### config.mk
export PLATFORM = ihp-sg13g2
export DESIGN_NAME = pacman_mover
export DESIGN_NICKNAME = d
export VERILOG_FILES = /design/src/rtl/pacman_mover.sv
export SDC_FILE = /design/constraint.sdc
export NUM_CORES = 1
export LEC_CHECK = 0
export BUFFER_PORTS_ARGS = -buffer_cell sg13g2_buf_4
export CORE_MARGIN = 24
export CORE_UTILIZATION = 59
export CTS_BUF_LIST = sg13g2_buf_16
export DETAILED_ROUTE_END_ITERATION = 12
export HOLD_SLACK_MARGIN = 0.03
export PLACE_DENSITY = 0.8
export SKIP_CTS_REPAIR_TIMING = 1
export SYNTH_ARGS = -nofsm -noshare
export SYNTH_HDL_FRONTEND = slang
export SYNTH_SLANG_ARGS = --single-unit
export TNS_END_PERCENT = 50
### constraint.sdc
create_clock -name clk -period 2.8 [get_ports clk]
set_input_delay 0.56 -clock clk [delete_from_list [all_inputs] [get_ports clk]]
set_output_delay 0.56 -clock clk [all_outputs]
set_load 0.02 [all_outputs]
### src/rtl/pacman_mover.sv
// -----------------------------------------------------------------------------
// pacman_mover
// Player-side movement engine. Samples the four direction buttons, runs a
// speed-scaled step accumulator off a free-running tick divider, and on each
// step queries the maze wall responder (req/ack) before moving one tile,
// turning, wrapping through the tunnel, or stalling against a wall.
//
// Ports:
//   clk, reset                      clock, asynchronous active-high reset
//   enable                          movement enable (ticks ignored when low)
//   btnUp/btnDown/btnLeft/btnRight  level-sensitive buttons (Up > Down > Left > Right)
//   wall_req, wall_x, wall_y        wall query request and tile being queried
//   wall_ack                        one-cycle ack; wall bits valid in that cycle
//   wallUp/wallDown/wallLeft/wallRight  walls around (wall_x, wall_y)
//   pacmanX, pacmanY, pacmanDir     current tile and heading (UP=00 DOWN=01 LEFT=10 RIGHT=11)
//   step_pulse                      one-cycle pulse when the position changes
//   stalled                         high while blocked by a wall
//
// Build option: define PACMAN_TURN_BUFFER_EN to keep a one-deep turn request
// that persists until consumed; otherwise DECIDE uses the live buttons.
// -----------------------------------------------------------------------------
module pacman_mover #(
    parameter int START_X     = 13,
    parameter int START_Y     = 26,
    parameter int MOVE_DIV    = 416666,
    parameter int SPEED       = 160,
    parameter int ACC_MAX     = 1000,
    parameter int MAX_X       = 27,
    parameter int TUNNEL_Y    = 19,
    parameter int ACK_TIMEOUT = 15
) (
    input  logic       clk,
    input  logic       reset,
    input  logic       enable,
    input  logic       btnUp,
    input  logic       btnDown,
    input  logic       btnLeft,
    input  logic       btnRight,
    output logic       wall_req,
    output logic [5:0] wall_x,
    output logic [5:0] wall_y,
    input  logic       wall_ack,
    input  logic       wallUp,
    input  logic       wallDown,
    input  logic       wallLeft,
    input  logic       wallRight,
    output logic [5:0] pacmanX,
    output logic [5:0] pacmanY,
    output logic [1:0] pacmanDir,
    output logic       step_pulse,
    output logic       stalled
);

    // state  | meaning
    // IDLE   | waiting for an accepted tick to overflow the accumulator
    // QUERY  | wall_req held with the current tile; waiting for ack or timeout
    // DECIDE | one cycle: pick turn / straight / stall from the latched walls
    typedef enum logic [1:0] {IDLE = 2'd0, QUERY = 2'd1, DECIDE = 2'd2} state_t;

    localparam logic [1:0] DIR_UP    = 2'b00;
    localparam logic [1:0] DIR_DOWN  = 2'b01;
    localparam logic [1:0] DIR_LEFT  = 2'b10;
    localparam logic [1:0] DIR_RIGHT = 2'b11;
    localparam logic [5:0] MAX_X_V    = 6'(MAX_X);
    localparam logic [5:0] TUNNEL_Y_V = 6'(TUNNEL_Y);

    // Tunnel ends count as open; the top row and left edge off the tunnel
    // row are hard boundaries regardless of the responder.
    function automatic logic dir_open(input logic [1:0] d, input logic [5:0] x,
                                      input logic [5:0] y, input logic [3:0] w);
        logic open_v;
        open_v = !w[d];
        if (d == DIR_LEFT && x == 6'd0)
            open_v = (y == TUNNEL_Y_V);
        else if (d == DIR_RIGHT && x == MAX_X_V && y == TUNNEL_Y_V)
            open_v = 1'b1;
        else if (d == DIR_UP && y == 6'd0)
            open_v = 1'b0;
        return open_v;
    endfunction

    function automatic logic [11:0] step_pos(input logic [1:0] d, input logic [5:0] x,
                                             input logic [5:0] y);
        logic [5:0] nx;
        logic [5:0] ny;
        nx = x;
        ny = y;
        case (d)
            DIR_UP:    ny = y - 6'd1;
            DIR_DOWN:  ny = y + 6'd1;
            DIR_LEFT:  nx = (x == 6'd0) ? MAX_X_V : x - 6'd1;
            default:   nx = (x == MAX_X_V) ? 6'd0 : x + 6'd1;
        endcase
        return {nx, ny};
    endfunction

    state_t      state_q, state_d;
    logic [31:0] tick_cnt_q, tick_cnt_d;
    logic [15:0] acc_q, acc_d, acc_next;
    logic [15:0] tmo_q, tmo_d;
    logic [3:0]  walls_q, walls_d;
    logic        wall_req_q, wall_req_d;
    logic [5:0]  wall_x_q, wall_x_d, wall_y_q, wall_y_d;
    logic [5:0]  pos_x_q, pos_x_d, pos_y_q, pos_y_d;
    logic [1:0]  dir_q, dir_d;
    logic        step_q, step_d;
    logic        stalled_q, stalled_d;
`ifdef PACMAN_TURN_BUFFER_EN
    logic        req_valid_q, req_valid_d;
    logic [1:0]  req_dir_q, req_dir_d;
`endif

    logic        tick;
    logic        btn_any;
    logic [1:0]  btn_dir;
    logic        cand_valid, take_req, fwd_open;
    logic [1:0]  cand_dir, move_dir;
    logic [11:0] next_pos;

    assign tick = (tick_cnt_q == 32'(MOVE_DIV));

    always_comb begin
        btn_any = btnUp | btnDown | btnLeft | btnRight;
        if (btnUp)         btn_dir = DIR_UP;
        else if (btnDown)  btn_dir = DIR_DOWN;
        else if (btnLeft)  btn_dir = DIR_LEFT;
        else               btn_dir = DIR_RIGHT;
    end

    always_comb begin
`ifdef PACMAN_TURN_BUFFER_EN
        cand_valid = req_valid_q;
        cand_dir   = req_dir_q;
`else
        cand_valid = btn_any;
        cand_dir   = btn_dir;
`endif
        take_req = cand_valid && dir_open(cand_dir, pos_x_q, pos_y_q, walls_q);
        fwd_open = dir_open(dir_q, pos_x_q, pos_y_q, walls_q);
        move_dir = take_req ? cand_dir : dir_q;
        next_pos = step_pos(move_dir, pos_x_q, pos_y_q);
    end

    always_comb begin
        state_d    = state_q;
        tick_cnt_d = tick ? 32'd0 : tick_cnt_q + 32'd1;
        acc_next   = acc_q + 16'(SPEED);
        acc_d      = acc_q;
        tmo_d      = tmo_q;
        walls_d    = walls_q;
        wall_req_d = wall_req_q;
        wall_x_d   = wall_x_q;
        wall_y_d   = wall_y_q;
        pos_x_d    = pos_x_q;
        pos_y_d    = pos_y_q;
        dir_d      = dir_q;
        step_d     = 1'b0;
        stalled_d  = stalled_q;
`ifdef PACMAN_TURN_BUFFER_EN
        req_valid_d = req_valid_q;
        req_dir_d   = req_dir_q;
`endif
        case (state_q)
            IDLE: begin
                if (tick && enable) begin
                    if (acc_next >= 16'(ACC_MAX)) begin
                        acc_d      = acc_next - 16'(ACC_MAX);
                        state_d    = QUERY;
                        wall_req_d = 1'b1;
                        wall_x_d   = pos_x_q;
                        wall_y_d   = pos_y_q;
                        tmo_d      = 16'(ACK_TIMEOUT - 1);
                    end else begin
                        acc_d = acc_next;
                    end
                end
            end
            QUERY: begin
                if (wall_ack) begin
                    walls_d    = {wallRight, wallLeft, wallDown, wallUp};
                    wall_req_d = 1'b0;
                    state_d    = DECIDE;
                end else if (tmo_q == 16'd0) begin
                    wall_req_d = 1'b0;
                    state_d    = IDLE;
                end else begin
                    tmo_d = tmo_q - 16'd1;
                end
            end
            DECIDE: begin
                state_d = IDLE;
                if (take_req || fwd_open) begin
                    pos_x_d   = next_pos[11:6];
                    pos_y_d   = next_pos[5:0];
                    dir_d     = move_dir;
                    step_d    = 1'b1;
                    stalled_d = 1'b0;
`ifdef PACMAN_TURN_BUFFER_EN
                    if (take_req) req_valid_d = 1'b0;
`endif
                end else begin
                    stalled_d = 1'b1;
                end
            end
            default: state_d = IDLE;
        endcase
`ifdef PACMAN_TURN_BUFFER_EN
        // A press in the same cycle as consumption wins over the clear.
        if (btn_any) begin
            req_valid_d = 1'b1;
            req_dir_d   = btn_dir;
        end
`endif
    end

    always_ff @(posedge clk or posedge reset) begin
        if (reset) begin
            state_q    <= IDLE;
            tick_cnt_q <= 32'd0;
            acc_q      <= 16'd0;
            tmo_q      <= 16'd0;
            walls_q    <= 4'd0;
            wall_req_q <= 1'b0;
            wall_x_q   <= 6'd0;
            wall_y_q   <= 6'd0;
            pos_x_q    <= 6'(START_X);
            pos_y_q    <= 6'(START_Y);
            dir_q      <= DIR_LEFT;
            step_q     <= 1'b0;
            stalled_q  <= 1'b0;
`ifdef PACMAN_TURN_BUFFER_EN
            req_valid_q <= 1'b0;
            req_dir_q   <= DIR_UP;
`endif
        end else begin
            state_q    <= state_d;
            tick_cnt_q <= tick_cnt_d;
            acc_q      <= acc_d;
            tmo_q      <= tmo_d;
            walls_q    <= walls_d;
            wall_req_q <= wall_req_d;
            wall_x_q   <= wall_x_d;
            wall_y_q   <= wall_y_d;
            pos_x_q    <= pos_x_d;
            pos_y_q    <= pos_y_d;
            dir_q      <= dir_d;
            step_q     <= step_d;
            stalled_q  <= stalled_d;
`ifdef PACMAN_TURN_BUFFER_EN
            req_valid_q <= req_valid_d;
            req_dir_q   <= req_dir_d;
`endif
        end
    end

    assign wall_req   = wall_req_q;
    assign wall_x     = wall_x_q;
    assign wall_y     = wall_y_q;
    assign pacmanX    = pos_x_q;
    assign pacmanY    = pos_y_q;
    assign pacmanDir  = dir_q;
    assign step_pulse = step_q;
    assign stalled    = stalled_q;

endmodule

==> results of run 1 <==
[through the flow]
| stage | setup slack [ps] | util, % | area (um^2) | std cells |
|---|---|---|---|---|
| floorplan | 377 | - | 8960 | 535 |
| global placement | 760 | 66.0 | 9510 | 574 |
| detailed placement | 732 | 66.0 | 9510 | 574 |
| CTS | 772 | 71.4 | 10300 | 591 |
| global route | 508 | 71.4 | 10300 | 591 |
| finish | 755 | 71.4 | 10300 | 591 |
[worst min path at each step]
stage                           from   endpoint  slack, ps  depth (start not counted)
final                       acc_q[4]   acc_q[4]        270                          1
after global routing      pacmanY[4]  wall_y[4]        290                          1
after CTS                   acc_q[4]   acc_q[4]        280                          1
after detailed placement    acc_q[4]   acc_q[4]        270                          1
after global placement      acc_q[4]   acc_q[4]        270                          1
after floorplan             acc_q[4]   acc_q[4]        260                          1
[state kept, by name (all words and copies together) (netlist names)]
name,cells
acc_q,13
pacmanDir,2
pacmanX,6
pacmanY,6
stalled,1
state_q,2
step_pulse,1
tick_cnt_q,32
tmo_q,16
wall_req,1
wall_x,6
wall_y,6
walls_q,4
[placed cells by master (no fill, tap or decap), drive strengths merged]
master	n
a21o	8
nor2b	16
nand2b	21
nand3	13
or4	4
or3	1
nand2	59
xnor2	31
nand3b	1
a221oi	3
and2	10
a22oi	8
and4	10
a21oi	24
dfrbpq	96
inv	31
and3	2
o21ai	56
nor4	14
mux2	12
nand4	5
xor2	17
or2	5
buf	83
nor3	19
nor2	42
[critical path: cells and delay by family, from the launching register on]
family          cells  cell delay (ps)
simple gates        7             1250
buf+inv             3              350
flops               1              230
compound gates      1               90
[power groups by stage]
stage / clock (mW) / combinational, mW / sequential [mW]
6_report: 1.27 / 0.0738 / 1.84
5_1_grt: 1.34 / 0.0815 / 1.84
4_1_cts: 1.28 / 0.0746 / 1.84
3_5_place_dp: 0 / 0.0735 / 1.86
3_3_place_gp: 0 / 0.0723 / 1.86
2_1_floorplan: 0 / 0.0444 / 1.86
[layout make-up]
| cell class | instances | area, um^2 | share of cell area, % |
|---|---|---|---|
| inverter | 31 | 169 | 1.64 |
| timing repair buffer | 66 | 769 | 7.48 |
| clock buffer | 17 | 771 | 7.50 |
| multi-input combinational | 381 | 3870 | 37.6 |
| sequential | 96 | 4700 | 45.7 |
[cells by family (layout without fill, tap and decap cells)]
family                    count (synthesis)  after routing  share of synthesized area (%)
DFF                                      96             96                           52.5
xor gates and xnor gates                 48             48                           7.78
and+or+nand+nor                         222            222                           22.2
AOI/OAI and AO/OA                        99             99                           10.8
muxes                                    12             12                           2.43
buffers and inverters                    58            114                           4.30
[cells in the mapped netlist (7+ instances only)]
| library cell | number |
|---|---|
| dfrbpq_1 | 96 |
| nand2_1 | 59 |
| o21ai_1 | 56 |
| nor2_1 | 42 |
| inv_1 | 31 |
| xnor2_1 | 31 |
| a21oi_1 | 23 |
| nand2b_1 | 21 |
| buf_1 | 19 |
| nor3_1 | 19 |
| xor2_1 | 17 |
| nor2b_1 | 16 |
| nand3_1 | 13 |
| mux2_1 | 12 |
| nor4_1 | 11 |
| and2_1 | 10 |
| and4_1 | 9 |
| a21o_1 | 8 |
| a22oi_1 | 8 |
| buf_2 | 7 |
[routing by layer]
metal | vias up | global-route usage, %
Metal5 | - | 0
Metal4 | 2 | 0.139
Metal3 | 104 | 10.4
Metal2 | 1809 | 19.3
Metal1 | 2000 | -
==> reports/summary.txt, run 1 <==
share of cells above drive strength 1 - 10.5%
max-fanout violation count - 1
first-pass GRT wire length - 24,600 um
Num CTS Buffers - 17
Max Clock Skew - 24.1 ps
failing checks - fanout limit
CTS max path bufs - 2
Layout Area Growth over Synthesis - 14.8%
minimum clock period - 2040 ps
Cell Pwr Density - 310 mW/mm^2
synthesized net count - 547
Main synth FF type - dfrbpq_1
Metal3 WL - 6090 um
initial antenna violation count - 0
PortBufs - 40
DR WL/cell - 25.3 um
final setup vio count - 0
Core Rows - 31
Worst Setup EP - tmo_q[4]
clock tree from TritonCTS - done
CP max stage delay - 270 ps
CTS root buffer - buf_16
post-route ant nets - 0
Reg power frac - 57.9%
vias in the first global route - 3,935
Slew HR - 83.4%
kind of critical path - reg -> reg
clock power share - 39.8%
gr ovfl total - 0
CP arrival - 2140 ps
Ports - 41
area leader, netlist - dfrbpq_1
Post-Route Setup TNS - 0 ps
final hold vios - 0
Internal Dissipation - 2.74 mW
Reg clk slew, reported paths - 20 ps
Total Power - 3.18 mW
crit share post-route - 73.0%
f_max - 489 MHz
initial drt markers - 302
dominant cells by area after synthesis - dfrbpq_1 53%, o21ai_1 5.7%, xnor2_1 5.0%
Mapped Avg Cell Area - 16.7 um^2
Synth top area share - 52.5%
cell depth of the worst flop-to-flop path - 11
R2R Path Start - tick_cnt_q[11]
Hold WS - 274 ps
maximum VDD drop - 0.00343 V
Metal4 wire length - 488 um
critical path data required time - 2900 ps
Max stage delay cell, worst path - and4_1
outcome - complete, but fails checks
# DRC - 0
worst setup path startpoint - tick_cnt_q[11]
Pre-antenna DRT Iters - 4
Die W - 171 um
clk sink count - 96
reg2reg setup slack - 760 ps
Worst Setup End Kind - flip-flop
combinational group share of total power - 2.3%
H-tree depth - 4
Post-Syn Instances - 535
switch share - 13.9%
worst-path cell chain - nand4_1 -> nor4_1 -> and4_1 -> nand3_1 -> or2_1 -> and2_1 -> inv_1 -> buf_1 -> nand2_1 -> a22oi_1 -> inv_1
most frequent CP cell - inv_1
RePlAce Congestion - 0.491
fillers - 643
vias - 3,915
Net Sw Power - 443 uW
Reg-to-Reg End - tmo_q[4]
Pins Over Slew Limit - 0
Lkg Pwr - 330 nW
Unique masters post-synth - 31
Worst setup SP type - flip-flop
Core Area - 0.0144 mm^2
Clock Latency Late Sink - 220 ps
Initial Util - 62.2%
RSZ-0062 raised after global routing - false
die footprint - 0.0293 mm^2
vias per inst - 6.62
tap cells - 0
max-cap viol count - 0
wire length on Metal2 - 8400 um
Post-Synthesis Cell Area - 0.00896 mm^2
Die Ht - 171 um
Synth Register Bits - 96
dpl hpwl - 11,300 um
worst-path maximum fanout - 7
worst slew pin tran - 415 ps
Ys Warns - 1
Seq/Total Area, Yosys - 52.5%
Final #Nets - 605
largest net degree at the start of global routing - 17
HP Class - reg -> reg
diodes inserted - 0
wirelength, routed - 15,000 um
Tot GR Track Use - 7.20%
No activity file was read; power rests on OpenSTA's default activity.
==> run 2, diff against run 1 <==
--- a/config.mk
+++ b/config.mk
@@ -5,13 +5,14 @@
 export SDC_FILE = /design/constraint.sdc
 export NUM_CORES = 1
 export LEC_CHECK = 0
+export ABC_AREA = 1
 export BUFFER_PORTS_ARGS = -buffer_cell sg13g2_buf_4
 export CORE_MARGIN = 24
-export CORE_UTILIZATION = 59
+export CORE_UTILIZATION = 54
 export CTS_BUF_LIST = sg13g2_buf_16
 export DETAILED_ROUTE_END_ITERATION = 12
 export HOLD_SLACK_MARGIN = 0.03
-export PLACE_DENSITY = 0.8
+export PLACE_DENSITY = 0.77
 export SKIP_CTS_REPAIR_TIMING = 1
 export SYNTH_ARGS = -nofsm -noshare
 export SYNTH_HDL_FRONTEND = slang
==> constraint.sdc (replaced) <==
create_clock -name clk -period 1.8 [get_ports clk]
set_input_delay 0.36 -clock clk [delete_from_list [all_inputs] [get_ports clk]]
set_output_delay 0.36 -clock clk [all_outputs]
set_load 0.02 [all_outputs]
==> reports/summary.txt, run 2 <==
Layout Area Growth over Synthesis - 31.5%
diodes inserted - 0
DR WL/cell - 21.6 um
Die W - 177 um
CTS root buffer - buf_16
final hold vios - 0
Worst setup SP type - flip-flop
CP arrival - 2140 ps
initial antenna violation count - 0
wirelength, routed - 17,600 um
combinational group share of total power - 20.7%
synthesized net count - 610
Metal3 GRT Util - 11.1%
Main synth FF type - dfrbpq_1
failing checks - fanout limit, setup timing
CTS max path bufs - 2
post-route ant nets - 0
Die Ht - 177 um
most frequent cells in the layout - 149 x buf_1, 88 x dfrbpq_1, 81 x inv_1
Num CTS Buffers - 17
final setup vio count - 26
minimum clock period - 2050 ps
Worst Setup End Kind - flip-flop
Synth top area share - 52.0%
largest registers - tick_cnt_q x32, tmo_q x16, acc_q x13
RSZ-0062 raised after global routing - true
HP Start - wall_y[2]
Reg power frac - 49.6%
vias in the first global route - 4,570
GR peak layer - Metal2
first-pass GRT wire length - 27,000 um
Final #Nets - 827
Ys Warns - 1
Hold WS - 289 ps
area occupied by multi-input gates - 0.00398 mm^2
Ports - 41
Internal Dissipation - 5.14 mW
cell depth of the worst flop-to-flop path - 25
Max Clock Skew - 6.62 ps
top cells by count, synth - 96 x dfrbpq_1, 92 x inv_1, 78 x nand2_1, 64 x o21ai_1, 62 x nor2_1
FF+latch area - 0.00472 mm^2
Post-Syn Instances - 598
Pins Over Slew Limit - 0
R2R Path Start - tmo_q[1]
Reg clk slew, reported paths - 20 ps
Metal2 usage - 19.0%
clk sink count - 96
vias - 4,776
clock tree from TritonCTS - done
most common cell after layout, fill and taps aside - buf_1
area leader, netlist - dfrbpq_1
WHS Endpoint - wall_y[2]
Initial Util - 56.2%
dpl hpwl - 13,000 um
Seq/Total Area, Yosys - 52.0%
Placed Area - 0.0106 mm^2
final instance count without filler cells - 813
H-tree depth - 4
Clock Latency Late Sink - 210 ps
f_max - 488 MHz
largest net degree at the start of global routing - 17
tap cells - 0
Lkg Pwr - 353 nW
Tot GR Track Use - 7.32%
RePlAce Congestion - 0.523
Core Area - 0.0161 mm^2
max-fanout violation count - 1
Unique masters post-synth - 27
Core Rows - 33
number of flip-flops in the largest register - 32
HP Class - reg -> reg
final worst setup slack - -251 ps
maximum VDD drop - 0.00816 V
Mapped Avg Cell Area - 15.1 um^2
fillers - 682
share of cells above drive strength 1 - 19.4%
reg2reg setup slack - -250 ps
Cell Pwr Density - 559 mW/mm^2
# DRC - 0
critical path data required time - 1890 ps
initial drt markers - 279
kind of critical path - reg -> reg
PortBufs - 40
Net Sw Power - 1.50 mW
Post-Synthesis Cell Area - 0.00905 mm^2
dominant cells by area after synthesis - dfrbpq_1 52%, o21ai_1 6.4%, nand2_1 6.3%
gr ovfl total - 0
Reg-to-Reg End - tmo_q[4]
Synth Register Bits - 96
Biggest register - tick_cnt_q
Pre-antenna DRT Iters - 4
outcome - complete, but fails checks
count leader, synth - dfrbpq_1
die footprint - 0.0315 mm^2
vias per inst - 5.87
crit share post-route - 114%
hold path depth - 2
Slew HR - 90.5%
Metal4 usage - 0.0864%
clock power share - 29.8%
DP Cell Count - 766
final instance area - 0.0119 mm^2
max-cap viol count - 0
worst slew pin tran - 239 ps
worst-path maximum fanout - 6
switch share - 22.6%
-- run 2: cell families (layout without fill, tap and decap cells) --
| family | after synthesis | after routing | synth area share [%] |
|---|---|---|---|
| AOI/OAI and AO/OA | 99 | 99 | 10.0 |
| xor gates and xnor gates | 45 | 45 | 7.22 |
| buffers and inverters | 102 | 317 | 6.38 |
| DFF | 96 | 96 | 52.0 |
| muxes | 2 | 2 | 0.401 |
| and+or+nand+nor | 254 | 254 | 24.0 |
-- run 2: power groups by stage --
stage          registers, mW  clock network [mW]  logic [mW]
2_1_floorplan           3.35                   0       0.641
3_3_place_gp            3.29                   0        1.21
3_5_place_dp            3.30                   0        1.26
4_1_cts                 3.28                2.01        1.27
5_1_grt                 3.32                2.08        1.50
6_report                3.30                1.98        1.37
-- run 2: worst max path at each step --
stage / from / endpoint / slack [ps] / cells past startpoint
2_1_floorplan: tick_cnt_q[0] / tick_cnt_q[31] / -420 / 18
3_3_place_gp: tmo_q[0] / tmo_q[11] / -120 / 24
3_5_place_dp: tmo_q[1] / tmo_q[10] / -250 / 24
4_1_cts: tmo_q[1] / tmo_q[11] / -260 / 24
5_1_grt: tmo_q[1] / tmo_q[4] / -390 / 25
6_report: tmo_q[1] / tmo_q[4] / -250 / 25
-- run 2: final cells by class --
cell class                      count  area share (%)
Timing Repair Buffer              207            15.9
Sequential cell                    96            39.6
Multi-Input combinational cell    400            33.5
Clock buffer                       17            6.48
Inverter                           93            4.53
-- run 2: worst max-delay path, cell delays in order (launching register included) --
cell	delay, ps
dfrbpq_2	190
nor2_2	70
inv_2	40
nor2_2	60
inv_2	40
nor2_2	60
inv_2	50
nor2_2	70
inv_2	40
nor2_2	70
nand2_2	60
nor2_2	80
nand2_2	60
nor2_2	80
nand2_2	60
nor2_2	80
nand2_2	70
nor2_2	70
nand2b_1	80
o21ai_1	140
nand2_1	80
nand2_2	90
buf_1	110
a21oi_2	30
nand2b_1	90
o21ai_1	40
-- run 2: metal layers --
layer   vias to the layer above  wire length, um
Metal1                     2472                -
Metal2                     2146             9630
Metal3                      156             7140
Metal4                        2              796
Metal5                        -                2
-- run 2: metrics by stage --
stage | setup WS, ps | utilization (%) | total power, mW | setup TNS [ps]
detailed placement | -252 | 65.7 | 4.56 | -5780
global route | -389 | 73.9 | 6.90 | -9680
floorplan | -416 | - | 3.99 | -6390
global placement | -116 | 65.7 | 4.50 | -1920
finish | -251 | 73.9 | 6.65 | -4170
CTS | -260 | 70.5 | 6.56 | -6080
==> run 3, diff against run 2 <==
--- a/config.mk
+++ b/config.mk
@@ -7,12 +7,13 @@
 export LEC_CHECK = 0
 export ABC_AREA = 1
 export BUFFER_PORTS_ARGS = -buffer_cell sg13g2_buf_4
+export CORE_ASPECT_RATIO = 0.9
 export CORE_MARGIN = 24
 export CORE_UTILIZATION = 54
 export CTS_BUF_LIST = sg13g2_buf_16
 export DETAILED_ROUTE_END_ITERATION = 12
 export HOLD_SLACK_MARGIN = 0.03
-export PLACE_DENSITY = 0.77
+export PLACE_DENSITY = 0.78
 export SKIP_CTS_REPAIR_TIMING = 1
 export SYNTH_ARGS = -nofsm -noshare
 export SYNTH_HDL_FRONTEND = slang
==> reports/summary.txt, run 3 (same netlist as run 2, synthesis figures left out) <==
dpl hpwl - 13,000 um
vias per inst - 5.87
RePlAce Congestion - 0.507
tap cells - 0
f_max - 489 MHz
die footprint - 0.0315 mm^2
HP Class - reg -> reg
DR WL/cell - 21.9 um
HP Start - acc_q[4]
vias in the first global route - 4,675
wirelength, routed - 17,500 um
crit share post-route - 114%
critical path data required time - 1870 ps
Core Area - 0.0160 mm^2
first-pass GRT wire length - 27,800 um
WHS Endpoint - acc_q[4]
diodes inserted - 0
most common cell after layout, fill and taps aside - buf_1
CTS max path bufs - 2
maximum VDD drop - 0.0102 V
cell depth of the worst flop-to-flop path - 24
Max Clock Skew - 3.42 ps
Num CTS Buffers - 17
Layout Area Growth over Synthesis - 31.3%
worst-path maximum fanout - 5
final hold vios - 0
initial drt markers - 344
Lkg Pwr - 350 nW
Die W - 184 um
outcome - complete, but fails checks
Initial Util - 56.6%
hold path depth - 1
worst slew pin tran - 249 ps
R2R Path Start - tmo_q[1]
Final #Nets - 814
Pre-antenna DRT Iters - 4
post-route ant nets - 0
failing checks - fanout limit, setup timing
largest net degree at the start of global routing - 17
final worst setup slack - -247 ps
vias - 4,698
Final Util - 74.4%
share of cells above drive strength 1 - 19.4%
most frequent cells in the layout - 134 x buf_1, 91 x dfrbpq_1, 80 x inv_1
Tot GR Track Use - 7.48%
CP arrival - 2120 ps
Worst Setup End Kind - flip-flop
CTS root buffer - buf_16
final setup vio count - 27
number of flip-flops in the largest register - 32
Clock Latency Late Sink - 210 ps
Core Rows - 31
Pins Over Slew Limit - 0
clk sink count - 96
Ports - 41
Slew HR - 90.1%
largest registers - tick_cnt_q x32, tmo_q x16, acc_q x13
# DRC - 0
Post-Route Setup TNS - -4470 ps
kind of critical path - reg -> reg
PortBufs - 40
RSZ-0062 raised after global routing - true
reg2reg setup slack - -250 ps
Hold WS - 285 ps
Reg clk slew, reported paths - 20 ps
max-fanout violation count - 1
Reg-to-Reg End - tmo_q[6]
max-cap viol count - 0
minimum clock period - 2050 ps
H-tree depth - 4
Setup WS pre-CTS - -266 ps
gr ovfl total - 0
Die Ht - 171 um
clock tree from TritonCTS - done
Worst setup SP type - flip-flop
initial antenna violation count - 0
Biggest register - tick_cnt_q
Cell Pwr Density - 563 mW/mm^2
## run 3: cell types whose count changed in the layout (fill, tap and decap cells not counted), moves of 3 or more
cell / delta
dfrbpq_1: +3
a21oi_1: +3
buf_2: -5
buf_1: -15
dfrbpq_2: -3
a21oi_2: -3
buf_8: +7
## run 3: worst max-delay path: stages, from the launching register on
cell and delay, ps:
dfrbpq_2 180, nor2_2 70, inv_2 50, nor2_2 50, inv_2 40, nor2_2 50
inv_2 40, nor2_2 70, inv_2 50, nor2_2 80, nand2_2 70, nor2_2 70
nand2_2 60, nor2_2 80, nand2_2 80, nor2_2 80, nand2_2 60, nor2_2 60
nand2b_1 80, o21ai_1 130, nand2_1 90, nand2_2 110, buf_8 100, o21ai_1 70
o21ai_1 60
## run 3: worst max-delay path by stage
stage             startpoint        endpoint  cells after the start
6_report            tmo_q[1]        tmo_q[6]                     24
5_1_grt             tmo_q[1]        tmo_q[6]                     24
4_1_cts             tmo_q[0]        tmo_q[6]                     24
3_5_place_dp        tmo_q[0]        tmo_q[6]                     24
3_3_place_gp        tmo_q[0]       tmo_q[10]                     24
2_1_floorplan  tick_cnt_q[0]  tick_cnt_q[31]                     18
## run 3: layout make-up
type                            instances  area (um^2)
Inverter                               93          537
Fill cell                             669         4090
Sequential cell                        96         4710
Multi-Input combinational cell        400         3960
Timing Repair Buffer                  194         1900
Clock buffer                           17          771
## run 3: report_power, final
| group | switching [mW] | internal [mW] |
|---|---|---|
| registers | 0.109 | 3.19 |
| clock network | 0.613 | 1.36 |
| logic | 0.797 | 0.616 |
## run 3: layer usage
metal / track usage (%) / vias to the layer above / wire (um)
Metal1: - / 2437 / -
Metal2: 19.4 / 2098 / 9370
Metal3: 11.3 / 159 / 7140
Metal4: 0.187 / 4 / 920
Metal5: 0 / - / 70
## run 3: per-stage QoR
stage | instance area (um^2) | std cells | total power, mW
after CTS | 11400 | 789 | 6.57
after floorplan | 9050 | 598 | 3.99
after global placement | 10700 | 772 | 4.54
after detailed placement | 10700 | 772 | 4.58
after global routing | 11900 | 800 | 6.96
final | 11900 | 800 | 6.69
